<file path="src/rtl/vec_sequencer.sv">
// -----------------------------------------------------------------------------
// vec_sequencer
//
// Multicycle controller that walks the vector register file and vector ALU
// through one vector instruction, one element per READ -> EXEC -> WRITE pass.
// While an op is in flight the scalar PC / instruction path is stalled.
//
// Optional feature (compile-time macro VEC_SEQUENCER_FLAGS_EN):
//   accumulates the per-element VALU flags {N,Z,C,V} into acc_flags.
//   Without the macro acc_flags is tied to zero and lane_flags is ignored.
//
// Ports:
//   clk        in   rising-edge system clock
//   reset      in   asynchronous active-low reset
//   start      in   decoded vector instruction valid, sampled only in IDLE
//   vlen       in   requested element count (clamped to MAX_VLEN)
//   vwe_req    in   instruction writes its destination, captured at accept
//   flush      in   synchronous cancel of the op in flight
//   lane_flags in   VALU flags {N,Z,C,V} for the current element
//   busy       out  op in flight (state != IDLE)
//   stall      out  hold PC/Instr: busy | (start & IDLE)
//   elem_idx   out  current element index
//   vrf_re     out  vector RF read strobe
//   valu_en    out  VALU operand/result capture enable
//   vrf_we     out  vector RF write enable (killed by flush)
//   done       out  one-cycle completion pulse
//   acc_flags  out  accumulated flags {N,Z,C,V} (optional feature)
// -----------------------------------------------------------------------------
module vec_sequencer #(
  parameter int unsigned MAX_VLEN = 5,
  parameter int unsigned VLEN_W   = 3
) (
  input  logic              clk,
  input  logic              reset,
  input  logic              start,
  input  logic [VLEN_W-1:0] vlen,
  input  logic              vwe_req,
  input  logic              flush,
  input  logic [3:0]        lane_flags,
  output logic              busy,
  output logic              stall,
  output logic [VLEN_W-1:0] elem_idx,
  output logic              vrf_re,
  output logic              valu_en,
  output logic              vrf_we,
  output logic              done,
  output logic [3:0]        acc_flags
);

  typedef enum logic [2:0] {
    S_IDLE,
    S_READ,
    S_EXEC,
    S_WRITE,
    S_DONE
  } state_t;

  localparam logic [VLEN_W-1:0] MAX_Q = VLEN_W'(MAX_VLEN);
  localparam logic [VLEN_W-1:0] ONE_Q = VLEN_W'(1);

  state_t            r_state;
  state_t            w_next;
  logic [VLEN_W-1:0] r_elem_idx;
  logic [VLEN_W-1:0] w_elem_next;
  logic [VLEN_W-1:0] r_vlen_q;
  logic              r_vwe_q;
  logic [VLEN_W-1:0] w_vlen_clamped;
  logic              w_accept;
  logic              w_accept_run;
  logic              w_last;
  logic              w_kill;

  assign w_vlen_clamped = (vlen > MAX_Q) ? MAX_Q : vlen;
  assign w_accept       = (r_state == S_IDLE) && start;
  assign w_accept_run   = w_accept && (vlen != '0);
  assign w_last         = (r_elem_idx == (r_vlen_q - ONE_Q));
  // flush only has meaning once an op is in flight
  assign w_kill         = flush && (r_state != S_IDLE);

  // State and element index register
  always_ff @(posedge clk or negedge reset) begin
    if (!reset) begin
      r_state    <= S_IDLE;
      r_elem_idx <= '0;
    end else begin
      r_state    <= w_next;
      r_elem_idx <= w_elem_next;
    end
  end

  // Operation parameters latched at accept
  always_ff @(posedge clk or negedge reset) begin
    if (!reset) begin
      r_vlen_q <= '0;
      r_vwe_q  <= 1'b0;
    end else if (w_accept_run) begin
      r_vlen_q <= w_vlen_clamped;
      r_vwe_q  <= vwe_req;
    end
  end

  // Next-state and strobe decode
  always_comb begin
    w_next      = r_state;
    w_elem_next = r_elem_idx;
    busy        = 1'b1;
    vrf_re      = 1'b0;
    valu_en     = 1'b0;
    vrf_we      = 1'b0;
    done        = 1'b0;

    unique case (r_state)
      S_IDLE: begin
        busy        = 1'b0;
        w_elem_next = '0;
        if (start) begin
          w_next = (vlen == '0) ? S_DONE : S_READ;
        end
      end
      S_READ: begin
        vrf_re = 1'b1;
        w_next = S_EXEC;
      end
      S_EXEC: begin
        valu_en = 1'b1;
        w_next  = S_WRITE;
      end
      S_WRITE: begin
        vrf_we = r_vwe_q;
        if (w_last) begin
          w_next = S_DONE;
        end else begin
          w_next      = S_READ;
          w_elem_next = r_elem_idx + ONE_Q;
        end
      end
      S_DONE: begin
        done        = 1'b1;
        w_next      = S_IDLE;
        w_elem_next = '0;
      end
      default: begin
        busy        = 1'b0;
        w_next      = S_IDLE;
        w_elem_next = '0;
      end
    endcase

    // Flush overrides everything: abandon the op and suppress the write
    // that would otherwise land in this cycle.
    if (w_kill) begin
      w_next      = S_IDLE;
      w_elem_next = '0;
      vrf_we      = 1'b0;
    end
  end

  assign stall    = busy || w_accept;
  assign elem_idx = r_elem_idx;

`ifdef VEC_SEQUENCER_FLAGS_EN
  logic [3:0] r_acc_flags;

  // N, C, V are sticky-OR across elements; Z is AND (all elements zero).
  always_ff @(posedge clk or negedge reset) begin
    if (!reset) begin
      r_acc_flags <= '0;
    end else if (w_accept) begin
      r_acc_flags <= 4'b0100;
    end else if ((r_state == S_WRITE) && !flush) begin
      r_acc_flags <= {r_acc_flags[3] | lane_flags[3],
                      r_acc_flags[2] & lane_flags[2],
                      r_acc_flags[1] | lane_flags[1],
                      r_acc_flags[0] | lane_flags[0]};
    end
  end

  assign acc_flags = r_acc_flags;
`else
  logic w_unused_lane_flags;

  assign w_unused_lane_flags = ^lane_flags;
  assign acc_flags           = '0;
`endif

endmodule

</file>
<file path="config.mk">
export PLATFORM = asap7
export DESIGN_NAME = vec_sequencer
export DESIGN_NICKNAME = d
export VERILOG_FILES = /design/src/rtl/vec_sequencer.sv
export SDC_FILE = /design/constraint.sdc
export NUM_CORES = 1
export LEC_CHECK = 0
export BUFFER_PORTS_ARGS = -buffer_cell BUFx2_ASAP7_75t_R
export CAP_MARGIN = 20
export CORE_MARGIN = 1
export CORE_UTILIZATION = 46
export CORNER = BC
export DETAILED_ROUTE_END_ITERATION = 16
export GPL_TIMING_DRIVEN = 0
export PLACE_DENSITY = 0.8
export SETUP_SLACK_MARGIN = 10.0
export SYNTH_ARGS = -nofsm -noshare
export SYNTH_HDL_FRONTEND = slang
export SYNTH_SLANG_ARGS = --single-unit
</file>
<file path="constraint.sdc">
# times in ps, capacitances in fF
create_clock -name clk -period 165 [get_ports clk]
set_input_delay 16.5 -clock clk [delete_from_list [all_inputs] [get_ports clk]]
set_output_delay 16.5 -clock clk [all_outputs]
set_load 2 [all_outputs]
</file>
=== Word-level counts from Yosys, hierarchy flattened ===
Cells that the tools add are included.
W data, S select, Z words.

* Add/subtract/negate cells: 2
* Equality and inequality tests: 8
* Multiplexer cells: 15
* $lt $le $gt $ge: 1
* Reductions and logical operators: 11

{| class="wikitable"
|+ Operators by type and width
! operator !! number
|-
| $mux W3 || 7
|-
| $pmux W3 S4 || 1
|-
| $eq A3 B2 Y1 const B || 2
|-
| $logic_not A3 Y1 || 2
|-
| $mux W1 || 6
|-
| $ne A3 B3 Y1 const B || 2
|-
| $pmux W3 S2 || 1
|-
| $reduce_bool A3 Y1 || 2
|-
| $reduce_or A4 Y1 || 1
|-
| $add A3 B1 Y3 const B || 1
|-
| $eq A3 B1 Y1 const B || 1
|-
| $eq A3 B3 Y1 || 1
|-
| $eq A3 B3 Y1 const B || 1
|-
| $gt A3 B3 Y1 const B || 1
|-
| $logic_and A1 B1 Y1 || 3
|-
| $sub A3 B1 Y3 const B || 1
|-
| $ne A2 B1 Y1 const B || 1
|-
| $reduce_and A2 Y1 || 1
|-
| $reduce_or A2 Y1 || 1
|-
| $logic_or A1 B1 Y1 || 1
|}

* Output and inout port bits: 13
* Input bits: 12
* Flip-flop bits (word level): 10

=== Depth between registers and ports, before layout ===
Gate-level depths: netlist (run 1).

* Depth in word-level cells: 5
* Depth in mapped cells: 6
* Mapped depth without buffers: 5

=== Worst setup path after synthesis (run 1) ===
No wires, ideal clock.

* Kind: register -> register
* Start point: register r_elem_idx[1], in the netlist elem_idx[1]
* End point: register r_elem_idx[1], in the netlist elem_idx[1]
* Stages on the path, launching flop included: 6
* Arrival: 153.3 ps
* Path slack: -3.2 ps
* Library setup time: 14.9 ps
* Cells stage by stage: DFFASRHQNx1 > XNOR2x1 > AND3x1 > OA31x2 > OR4x1 > AO32x1

* Longest elaborated chain between the ends: 4
* Elaborated cells between the ends (all ways): 7
* Those cells by class: 1 x add/sub; 2 x eq/ne; 3 x mux; 1 x reduce/logical

{| class="wikitable"
|+ Ends and longest elaborated chain
! item !! RTL line !! source
|-
| start, declared || 63 || <nowiki>logic [VLEN_W-1:0] r_elem_idx;</nowiki>
|-
| start signal, assigned || 87 || <nowiki>r_elem_idx <= w_elem_next;</nowiki>
|-
| $add A3 B1 Y3 || 134 || <nowiki>w_elem_next = r_elem_idx + ONE_Q;</nowiki>
|-
| $mux W3 || 130 || <nowiki>if (w_last) begin</nowiki>
|-
| $pmux W3 S2 || 112 || <nowiki>unique case (r_state)</nowiki>
|-
| $mux W3 || 151 || <nowiki>if (w_kill) begin</nowiki>
|}

Several ways; a longest one is shown, not always the timed one. The select of a mux whose other input is x is not followed.
A chain may end at the register's enable or synchronous reset.

=== Worst setup path after layout (run 1) ===
* Start point: register r_state[0]
* End point: output port stall

* Longest elaborated chain between the ends: 4
* Elaborated cells between the ends (all ways): 9
* Those cells by class: 4 x eq/ne; 1 x mux; 4 x reduce/logical

{| class="wikitable"
|+ Ends and longest elaborated chain
! item !! RTL line !! source
|-
| start, declared || 61 || <nowiki>state_t r_state;</nowiki>
|-
| start signal, assigned || 86 || <nowiki>r_state <= w_next;</nowiki>
|-
| $eq A3 B2 Y1 (tied with other cells) || 112 ||
|-
| $reduce_or A4 Y1 (no line) || n/a ||
|-
| $mux W1 || 112 ||
|-
| $logic_or A1 B1 Y1 * || 158 || <nowiki>assign stall = busy || w_accept;</nowiki>
|-
| end, declared || 41 || <nowiki>output logic stall,</nowiki>
|}

Every way passes the cells marked *; elsewhere a longest branch is shown, timed or not.

==> results_dict.tcl, run 1 <==
set metrics [dict create \
    ys_top_cells_by_area "DFFASRHQNx1 (37%), AND3x1 (6.0%), INVx1 (6.0%)" \
    synth_cell_types 26 \
    coreArea_um2 21.3 \
    failed_checks "negative setup slack" \
    crit_chain "BUFx6f -> NAND2x2 -> XNOR2x2 -> OR2x2 -> BUFx3" \
    worstHoldPathType "in2reg" \
    drtIter0Drc 13 \
    maxCapViolations 0 \
    synth_fa_ha_area_share_pct 0 \
    fmax_mhz 5760 \
    outcome "finished with violations" \
    netlist_area_um2 10.2 \
    cts_tree "done" \
    post-route-worst-setup-slack_ps -8.76 \
    grt_overflow_total 0 \
    die_w_um 6.70 \
    ff2ff_path_depth 7 \
    skew_ps 1.60 \
    yosys.area.top_type_share_pct 37.3 \
    grt_max_degree 11 \
    clk_latency_ps 29 \
    totalWireLength_um 203 \
    numCtsBuffers 3 \
    ioPinCount 25 \
    yosys.area_share.simple_pct 24.0 \
    worst_pin_slew_ps 39.7 \
    instances_no_fill 162 \
    whs_path_depth 2 \
    cp_slowest_stage_delay_ps 43 \
    most-common-layout-cells "BUFx2 (19), BUFx3 (16), INVx1 (12), DFFASRHQNx1 (10), TIEHIx1 (10)" \
    r2r_setup_slack_ps -6 \
    placedCellCount 143 \
    grt_pass1_vias 841 \
    ant_nets 0 \
    area_growth_pct 47.3 \
    rr_startpoint "r_state[1]" \
    crit_path_start_kind "register" \
    relSlewSlack_pct 87.6 \
    leakage_nw 8.80 \
    io_buffer_count 16 \
    htree_levels 1 \
    synth_warnings 1 \
    grt_setup_unrepaired "yes" \
    crit_path_end_kind "primary output" \
    setup_tns_ps -24.6 \
    vias 866 \
    worstSetupPathType "reg2out" \
    min_from "vlen[1]" \
    finalCriticalPeriod_ps 174 \
    clockBufferDepth 2 \
    seq_area_frac_synth_pct 37.3 \
    drive_gt1_share_pct 46.9 \
    drt-vias-per-instance 5.35 \
    synth_top_area_cell "DFFASRHQNx1" \
    crit_fanout 5 \
    finalCritPeriodShare_pct 105 \
    powerDensity_nw_per_um2 42000 \
    cpMaxStageDelayCell "DFFASRHQNx1" \
    cp.required_ps 149 \
    synth_comb_area_leader "simple AND/OR/NAND/NOR gates" \
    die_area_um2 44.9 \
    syn-mean-instance-area_um2 0.125 \
    fin_total_pwr_w 0.000629 \
    rows 17 \
    cts.sinks 10 \
    hpwl_um 146 \
    diodes 0 \
    dr.pass1.iters 2 \
    path_clk_slew_ps 15 \
    final_common_cell "BUFx2" \
    vdd_drop_max_uv 10200 \
    rr_endpoint "elem_idx[2]" \
    hold_viol 0 \
    synth-compound-area-share_pct 18.5 \
    wl_per_cell_um 1.25 \
    synth_cells 81 \
    synth_ff_type "DFFASRHQNx1" \
    die-height_um 6.70 \
    min_to "r_vlen_q[1]" \
    finalWeightedCongestion 0.473 \
    grt_usage_pct 6.12 \
    final_max_slew_viol_count 0 \
    nFillCells 118 \
    setup_violations 4 \
    synth-async-reset-ratio_pct 100 \
    crit_arrival_ps 157 \
    synth_seq_cells 10 \
    fin_nets 141 \
    synth_xor_area_share_pct 6.60 \
    cts-root-buf "BUFx2" \
    drc_errors 0 \
    start_util_pct 47.7 \
    grt_pass1_wl_um 336 \
]
==> routing by layer <==
layer	GRT usage (%)	up-vias	wire, um
M1	-	341	-
M2	10.6	462	67
M3	13.0	45	103
M4	2.62	18	17
M5	3.88	0	14
M6	0	0	0
M7	0	-	0
==> cells in the mapped netlist (2+ instances only) <==
master,count
OA21x2,2
AO22x1,4
DFFASRHQNx1,10
AND4x1,3
OR4x1,2
INVx1,14
OR3x1,2
BUFx2,5
XNOR2x1,2
AND2x2,5
AO21x1,4
AO32x1,3
NOR2x1,4
AND3x1,7
NAND2x1,3
==> state kept, by name, indices dropped and copies added, names as in the netlist <==
signal,cells
elem_idx,3
r_state,3
r_vlen_q,3
r_vwe_q,1
==> cells by family (layout without fill, tap and decap cells) <==
| group | after synthesis | after routing |
|---|---|---|
| XOR/XNOR | 4 | 4 |
| AO/OA/AOI/OAI | 16 | 16 |
| buffers and inverters | 22 | 57 |
| other | 2 | 14 |
| flip-flops | 10 | 10 |
| AND/OR/NAND/NOR | 27 | 27 |
==> critical path: cells and delay by family, from the launching register on <==
kind,cells,cell delay [ps]
xor gates and xnor gates,1,26
DFF,1,43
buffers and inverters,2,31
and+or+nand+nor,2,26
==> cell type report <==
class | instances | area (um2) | area share [%]
inverters | 15 | 0.700 | 4.67
repair buffers | 31 | 2.74 | 18.3
tie cells | 14 | 0.612 | 4.09
flip-flops and latches | 10 | 3.79 | 25.3
clock buffers | 4 | 0.394 | 2.63
plain buffers | 7 | 0.671 | 4.48
multi-input cells | 47 | 5.07 | 33.9
well taps | 34 | 0.991 | 6.62
==> power by group <==
part | total, W | internal [W] | switching, W
clock network | 0.0000839 | 0.0000514 | 0.0000326
registers | 0.000137 | 0.000116 | 0.0000213
logic | 0.000408 | 0.000232 | 0.000176
total | 0.000629 | 0.000399 | 0.000230
==> worst max-delay path by stage <==
| stage | from | end | depth (start not counted) |
|---|---|---|---|
| floorplan | elem_idx[1] | elem_idx[1] | 5 |
| global placement | elem_idx[1] | elem_idx[2] | 5 |
| detailed placement | elem_idx[1] | elem_idx[2] | 5 |
| CTS | r_state[1] | stall | 5 |
| global route | r_state[0] | stall | 5 |
| finish | r_state[0] | stall | 5 |
==> per-stage QoR <==
step           cell area [um2]  hold WS (ps)  worst slack (ps)  util, %
5_1_grt                   15.0          2.70             -12.8     70.2
6_report                  15.0          4.96             -8.76     70.2
3_5_place_dp              12.8          21.3             -7.58     60.3
3_3_place_gp              12.8          21.5             -5.55     60.3
4_1_cts                   14.6          4.47             -6.99     68.3
2_1_floorplan             10.7        -0.403              1.05        -
==> timing repair <==
item | in CTS | in global routing
endpoints found under the setup margin | 8 | 14
endpoints found under the hold margin | 10 | 0
resized for setup | 10 | 8
setup buffers | 10 | 3
hold buffers | 2 | 0
pin swaps | 7 | 1
Note: power is estimated with default switching activity, not from simulation.
==> run 2: changes to the inputs <==
- RECOVER_POWER: unset -> 100
==> run 2 against run 1 <==
  * The flow still finishes with violations (negative setup slack)
  * Combinational power hardly changed
  * Sequential cell count is the same
  * Register-to-register slack got worse by 2 ps
  * Clock-buffer cell count stayed put
  * Global-route usage is the same
  * Maximum frequency about the same
  * Setup slack hardly changed
  * Sequential power barely moved
  * Non-clock buffer count unchanged
  * Critical endpoint unchanged
  * Largest cell class unchanged
==> results_dict.tcl, run 2 (synthesis gave the netlist of run 1 again) <==
set metrics [dict create \
    cts_tree "done" \
    die_area_um2 44.9 \
    cp.required_ps 149 \
    setup_violations 6 \
    ioPinCount 25 \
    placedCellCount 143 \
    fmax_mhz 5760 \
    worstHoldPathType "in2reg" \
    die_w_um 6.70 \
    drtIter0Drc 13 \
    path_clk_slew_ps 15 \
    grt_max_degree 11 \
    whs_path_depth 2 \
    worst_pin_slew_ps 38.9 \
    grt_setup_unrepaired "yes" \
    instances_no_fill 162 \
    fin_nets 141 \
    hold_viol 0 \
    area_growth_pct 46.8 \
    path_delay_family "flip-flops" \
    io_buffer_count 16 \
    leakage_nw 8.66 \
    relSlewSlack_pct 87.8 \
    crit_chain "BUFx6f -> NAND2x2 -> XNOR2x2 -> OR2x2 -> BUFx3" \
    maxCapViolations 0 \
    hpwl_um 146 \
    powerDensity_nw_per_um2 42000 \
    skew_ps 1.60 \
    crit_path_start_kind "register" \
    finalWeightedCongestion 0.473 \
    numCtsBuffers 3 \
    setup_tns_ps -33.4 \
    dr.pass1.iters 2 \
    crit_arrival_ps 157 \
    coreArea_um2 21.3 \
    drive_gt1_share_pct 46.1 \
    most-common-layout-cells "BUFx2 (22), INVx1 (13), BUFx3 (13), DFFASRHQNx1 (10), TIEHIx1 (10)" \
    ff2ff_path_depth 5 \
    rows 17 \
    crit_fanout 5 \
    vias 866 \
    cp_slowest_stage_delay_ps 43 \
    drt-vias-per-instance 5.35 \
    diodes 0 \
    cts.sinks 10 \
    htree_levels 1 \
    wl_per_cell_um 1.25 \
    nFillCells 117 \
    whs_ps 4.97 \
    grt_usage_pct 6.12 \
    crit_path_end_kind "primary output" \
    start_util_pct 47.7 \
    cpMaxStageDelayCell "DFFASRHQNx1" \
    cp.depth 5 \
    outcome "finished with violations" \
    post-route-worst-setup-slack_ps -8.76 \
    final_common_cell "BUFx2" \
    final_max_slew_viol_count 0 \
    grt_overflow_total 0 \
    finalCritPeriodShare_pct 105 \
    finalCriticalPeriod_ps 174 \
    cts-root-buf "BUFx2" \
    clk_latency_ps 29 \
    worstSetupPathType "reg2out" \
    failed_checks "negative setup slack" \
    totalWireLength_um 203 \
    ant_nets 0 \
    drc_errors 0 \
    vdd_drop_max_uv 10200 \
    grt_pass1_wl_um 336 \
    timing.critical_path.buf_inv 2 \
    grt_pass1_vias 841 \
    clockBufferDepth 2 \
    die-height_um 6.70 \
]
[run 2: cell types whose count changed in the layout (fill, tap and decap cells not counted)]
cell	previous run	this run
BUFx3	16	13
INVx1	12	13
BUFx2	19	22
INVx2	3	2
[run 2: area by class of cell]
class	instances	area (um2)	area share, %
buffer	7	0.671	4.50
clock buffer	4	0.394	2.64
inverter	15	0.685	4.59
multi-input combinational	47	5.07	34.0
sequential	10	3.79	25.4
tap	34	0.991	6.65
tie	14	0.612	4.11
timing repair buffer	31	2.70	18.1
[run 2: where the power goes]
group          switching (W)  internal [W]
logic               0.000176      0.000230
registers          0.0000210      0.000116
clock network      0.0000326     0.0000514
[run 2: per-stage QoR]
step / area, um2 / total power, W / utilization [%] / setup WS, ps
global placement: 12.8 / 0.000445 / 60.3 / -5.55
global route: 14.9 / 0.000648 / 70.0 / -12.8
CTS: 14.6 / 0.000598 / 68.3 / -6.99
floorplan: 10.7 / 0.000395 / - / 1.05
detailed placement: 12.8 / 0.000450 / 60.3 / -7.58
finish: 14.9 / 0.000627 / 70.0 / -8.76
[run 2: per-layer routing]
metal	part of all wire (%)	wire length, um	global-route usage [%]	up-vias
M7	0	0	0	-
M6	0	0	0	0
M5	6.9	14	3.88	0
M4	8.4	17	2.62	18
M3	51	103	13.0	45
M2	33	67	10.6	462
M1	-	-	-	341
[run 2: worst paths after layout]
path                             startpoint           to  slack [ps]
min in group asynchronous             reset  elem_idx[2]           8
worst max-delay path             r_state[0]        stall          -9
max in group asynchronous             reset   r_state[0]         146
worst max register to register  elem_idx[0]  elem_idx[2]          -8
worst min register to register      r_vwe_q      r_vwe_q          50
worst min-delay path                vlen[1]  r_vlen_q[1]           5
[run 2: timing repair]
item,in CTS,in global routing
endpoints found under the hold margin,10,0
resized for setup,10,8
setup endpoints to repair,8,14
cloned,0,0
pin swaps,7,1
hold buffers,2,0
setup buffers,10,3
==> run 3: changes to the inputs <==
- CORE_ASPECT_RATIO: unset -> 1.25
==> run 3 against run 2 <==
  * The flow still finishes with violations (negative setup slack)
  * Die area grew 0.24%
  * Critical endpoint unchanged
  * Highest routed layer unchanged
  * Routed wire length increased by 3.9%
  * Setup slack improved by 1.4 ps
==> results_dict.tcl, run 3 (synthesis gave the netlist of run 1 again) <==
set metrics [dict create \
    grt_usage_pct 6.61 \
    ioPinCount 25 \
    start_util_pct 47.6 \
    finalCritPeriodShare_pct 104 \
    leakage_nw 8.51 \
    finalCriticalPeriod_ps 172 \
    grt_overflow_total 0 \
    post-route-worst-setup-slack_ps -7.40 \
    grt_setup_unrepaired "yes" \
    rr_endpoint "elem_idx[2]" \
    seqPwrFrac_pct 22.6 \
    most-common-layout-cells "BUFx2 (23), BUFx3 (16), INVx1 (12), DFFASRHQNx1 (10), TIEHIx1 (10)" \
    rows 19 \
    p_switching_w 0.000233 \
    path_clk_slew_ps 14 \
    finalWeightedCongestion 0.496 \
    cp_slowest_stage_delay_ps 43 \
    maxCapViolations 0 \
    drt-vias-per-instance 5.10 \
    cts_tree "done" \
    rr_startpoint "r_state[0]" \
    relSlewSlack_pct 85.7 \
    dr.pass1.iters 2 \
    failed_checks "negative setup slack" \
    vias 851 \
    timing.critical_path.buf_inv 2 \
    clockPowerShare_pct 8.9 \
    crit_arrival_ps 156 \
    wl_per_cell_um 1.26 \
    hpwl_um 141 \
    coreArea_um2 21.3 \
    worstSetupPathType "reg2out" \
    crit_chain "BUFx6f -> NAND2x2 -> XNOR2x2 -> OR2x2 -> BUFx3" \
    grtUsagem4_pct 1.89 \
    cp.required_ps 149 \
    cts.sinks 10 \
    outcome "finished with violations" \
    numCtsBuffers 3 \
    die_w_um 6.20 \
    fmax_mhz 5800 \
    cpMaxStageDelayCell "DFFASRHQNx1" \
    grt_pass1_wl_um 366 \
    skew_ps 1.38 \
    r2r_setup_slack_ps -5 \
    grt.m2_usage_pct 13.2 \
    whs_ps 6.10 \
    totalWireLength_um 211 \
    area_growth_pct 47.8 \
    crit_path_start_kind "register" \
    diodes 0 \
    ff2ff_path_depth 7 \
    htree_levels 1 \
    nFillCells 125 \
    cp.depth 5 \
    cts-root-buf "BUFx2" \
    hold_viol 0 \
    drtIter0Drc 12 \
    crit_fanout 4 \
    utilization_pct 70.4 \
    grt_max_degree 11 \
    clk_latency_ps 29 \
    drc_errors 0 \
    p_int_w 0.000378 \
    grt.busiest_layer "M3" \
    m3_usage_pct 13.7 \
    switching_share_pct 38.1 \
    final_max_slew_viol_count 0 \
    die_area_um2 45.0 \
    crit_end "stall" \
    crit_path_start "r_state[0]" \
    path_delay_family "flip-flops" \
    final_common_cell "BUFx2" \
    io_buffer_count 16 \
    worstHoldPathType "in2reg" \
    pwr-share-comb_pct 68.5 \
    drive_gt1_share_pct 49.6 \
    ant_nets 0 \
    fin_nets 143 \
    crit_path_end_kind "primary output" \
    worst_pin_slew_ps 45.8 \
    die-height_um 7.25 \
    grt_pass1_vias 866 \
    clockBufferDepth 2 \
    powerDensity_nw_per_um2 40700 \
    setup_violations 6 \
    vdd_drop_max_uv 12000 \
]
run 3: per-stage QoR:
step / setup slack, ps / std cells / setup TNS [ps] / instance area, um2 / total power (W)
2_1_floorplan: 1.05 / 93 / 0 / 10.7 / 0.000395
3_3_place_gp: -5.70 / 147 / -14.1 / 13.0 / 0.000446
3_5_place_dp: -7.51 / 147 / -20.1 / 13.0 / 0.000449
4_1_cts: -6.65 / 166 / -14.2 / 14.7 / 0.000586
5_1_grt: -11.6 / 167 / -52.4 / 15.0 / 0.000632
6_report: -7.40 / 167 / -26.7 / 15.0 / 0.000611
run 3: layout make-up:
type | count | area, um2 | area share, %
timing repair buffer | 33 | 2.74 | 18.3
tap | 38 | 1.11 | 7.38
buffer | 7 | 0.671 | 4.47
sequential | 10 | 3.79 | 25.2
inverter | 15 | 0.714 | 4.76
tie | 14 | 0.612 | 4.08
clock buffer | 3 | 0.219 | 1.46
multi-input combinational | 47 | 5.16 | 34.4
run 3: worst min path at each step:
stage	from	to	slack, ps	depth (start not counted)
after global routing	vlen[1]	r_vlen_q[1]	6	2
after floorplan	reset	elem_idx[0]	-0.4	0
after CTS	vlen[1]	r_vlen_q[1]	5	2
after detailed placement	reset	r_vlen_q[2]	21	1
after global placement	reset	r_vlen_q[2]	21	1
final	vlen[1]	r_vlen_q[1]	6	2
run 3: layer usage:
metal / routed length, um / vias up
M1: - / 345
M5: 11 / 0
M4: 16 / 16
M3: 112 / 38
M2: 71 / 452
M7: 0 / -
M6: 0 / 0
run 3: power by group through the flow:
stage | sequential, W | combinational, W | clock, W
4_1_cts | 0.000138 | 0.000394 | 0.0000540
6_report | 0.000138 | 0.000419 | 0.0000543
2_1_floorplan | 0.000138 | 0.000258 | 0
3_3_place_gp | 0.000139 | 0.000307 | 0
5_1_grt | 0.000140 | 0.000435 | 0.0000574
3_5_place_dp | 0.000139 | 0.000310 | 0
run 3: repair_timing:
action                                  in CTS  in global routing
endpoints found under the hold margin       10                  0
hold buffers                                 2                  0
pin swaps                                    9                  5
endpoints found under the setup margin       8                 13
setup buffers                               14                  2
gates resized for setup                      8                  9
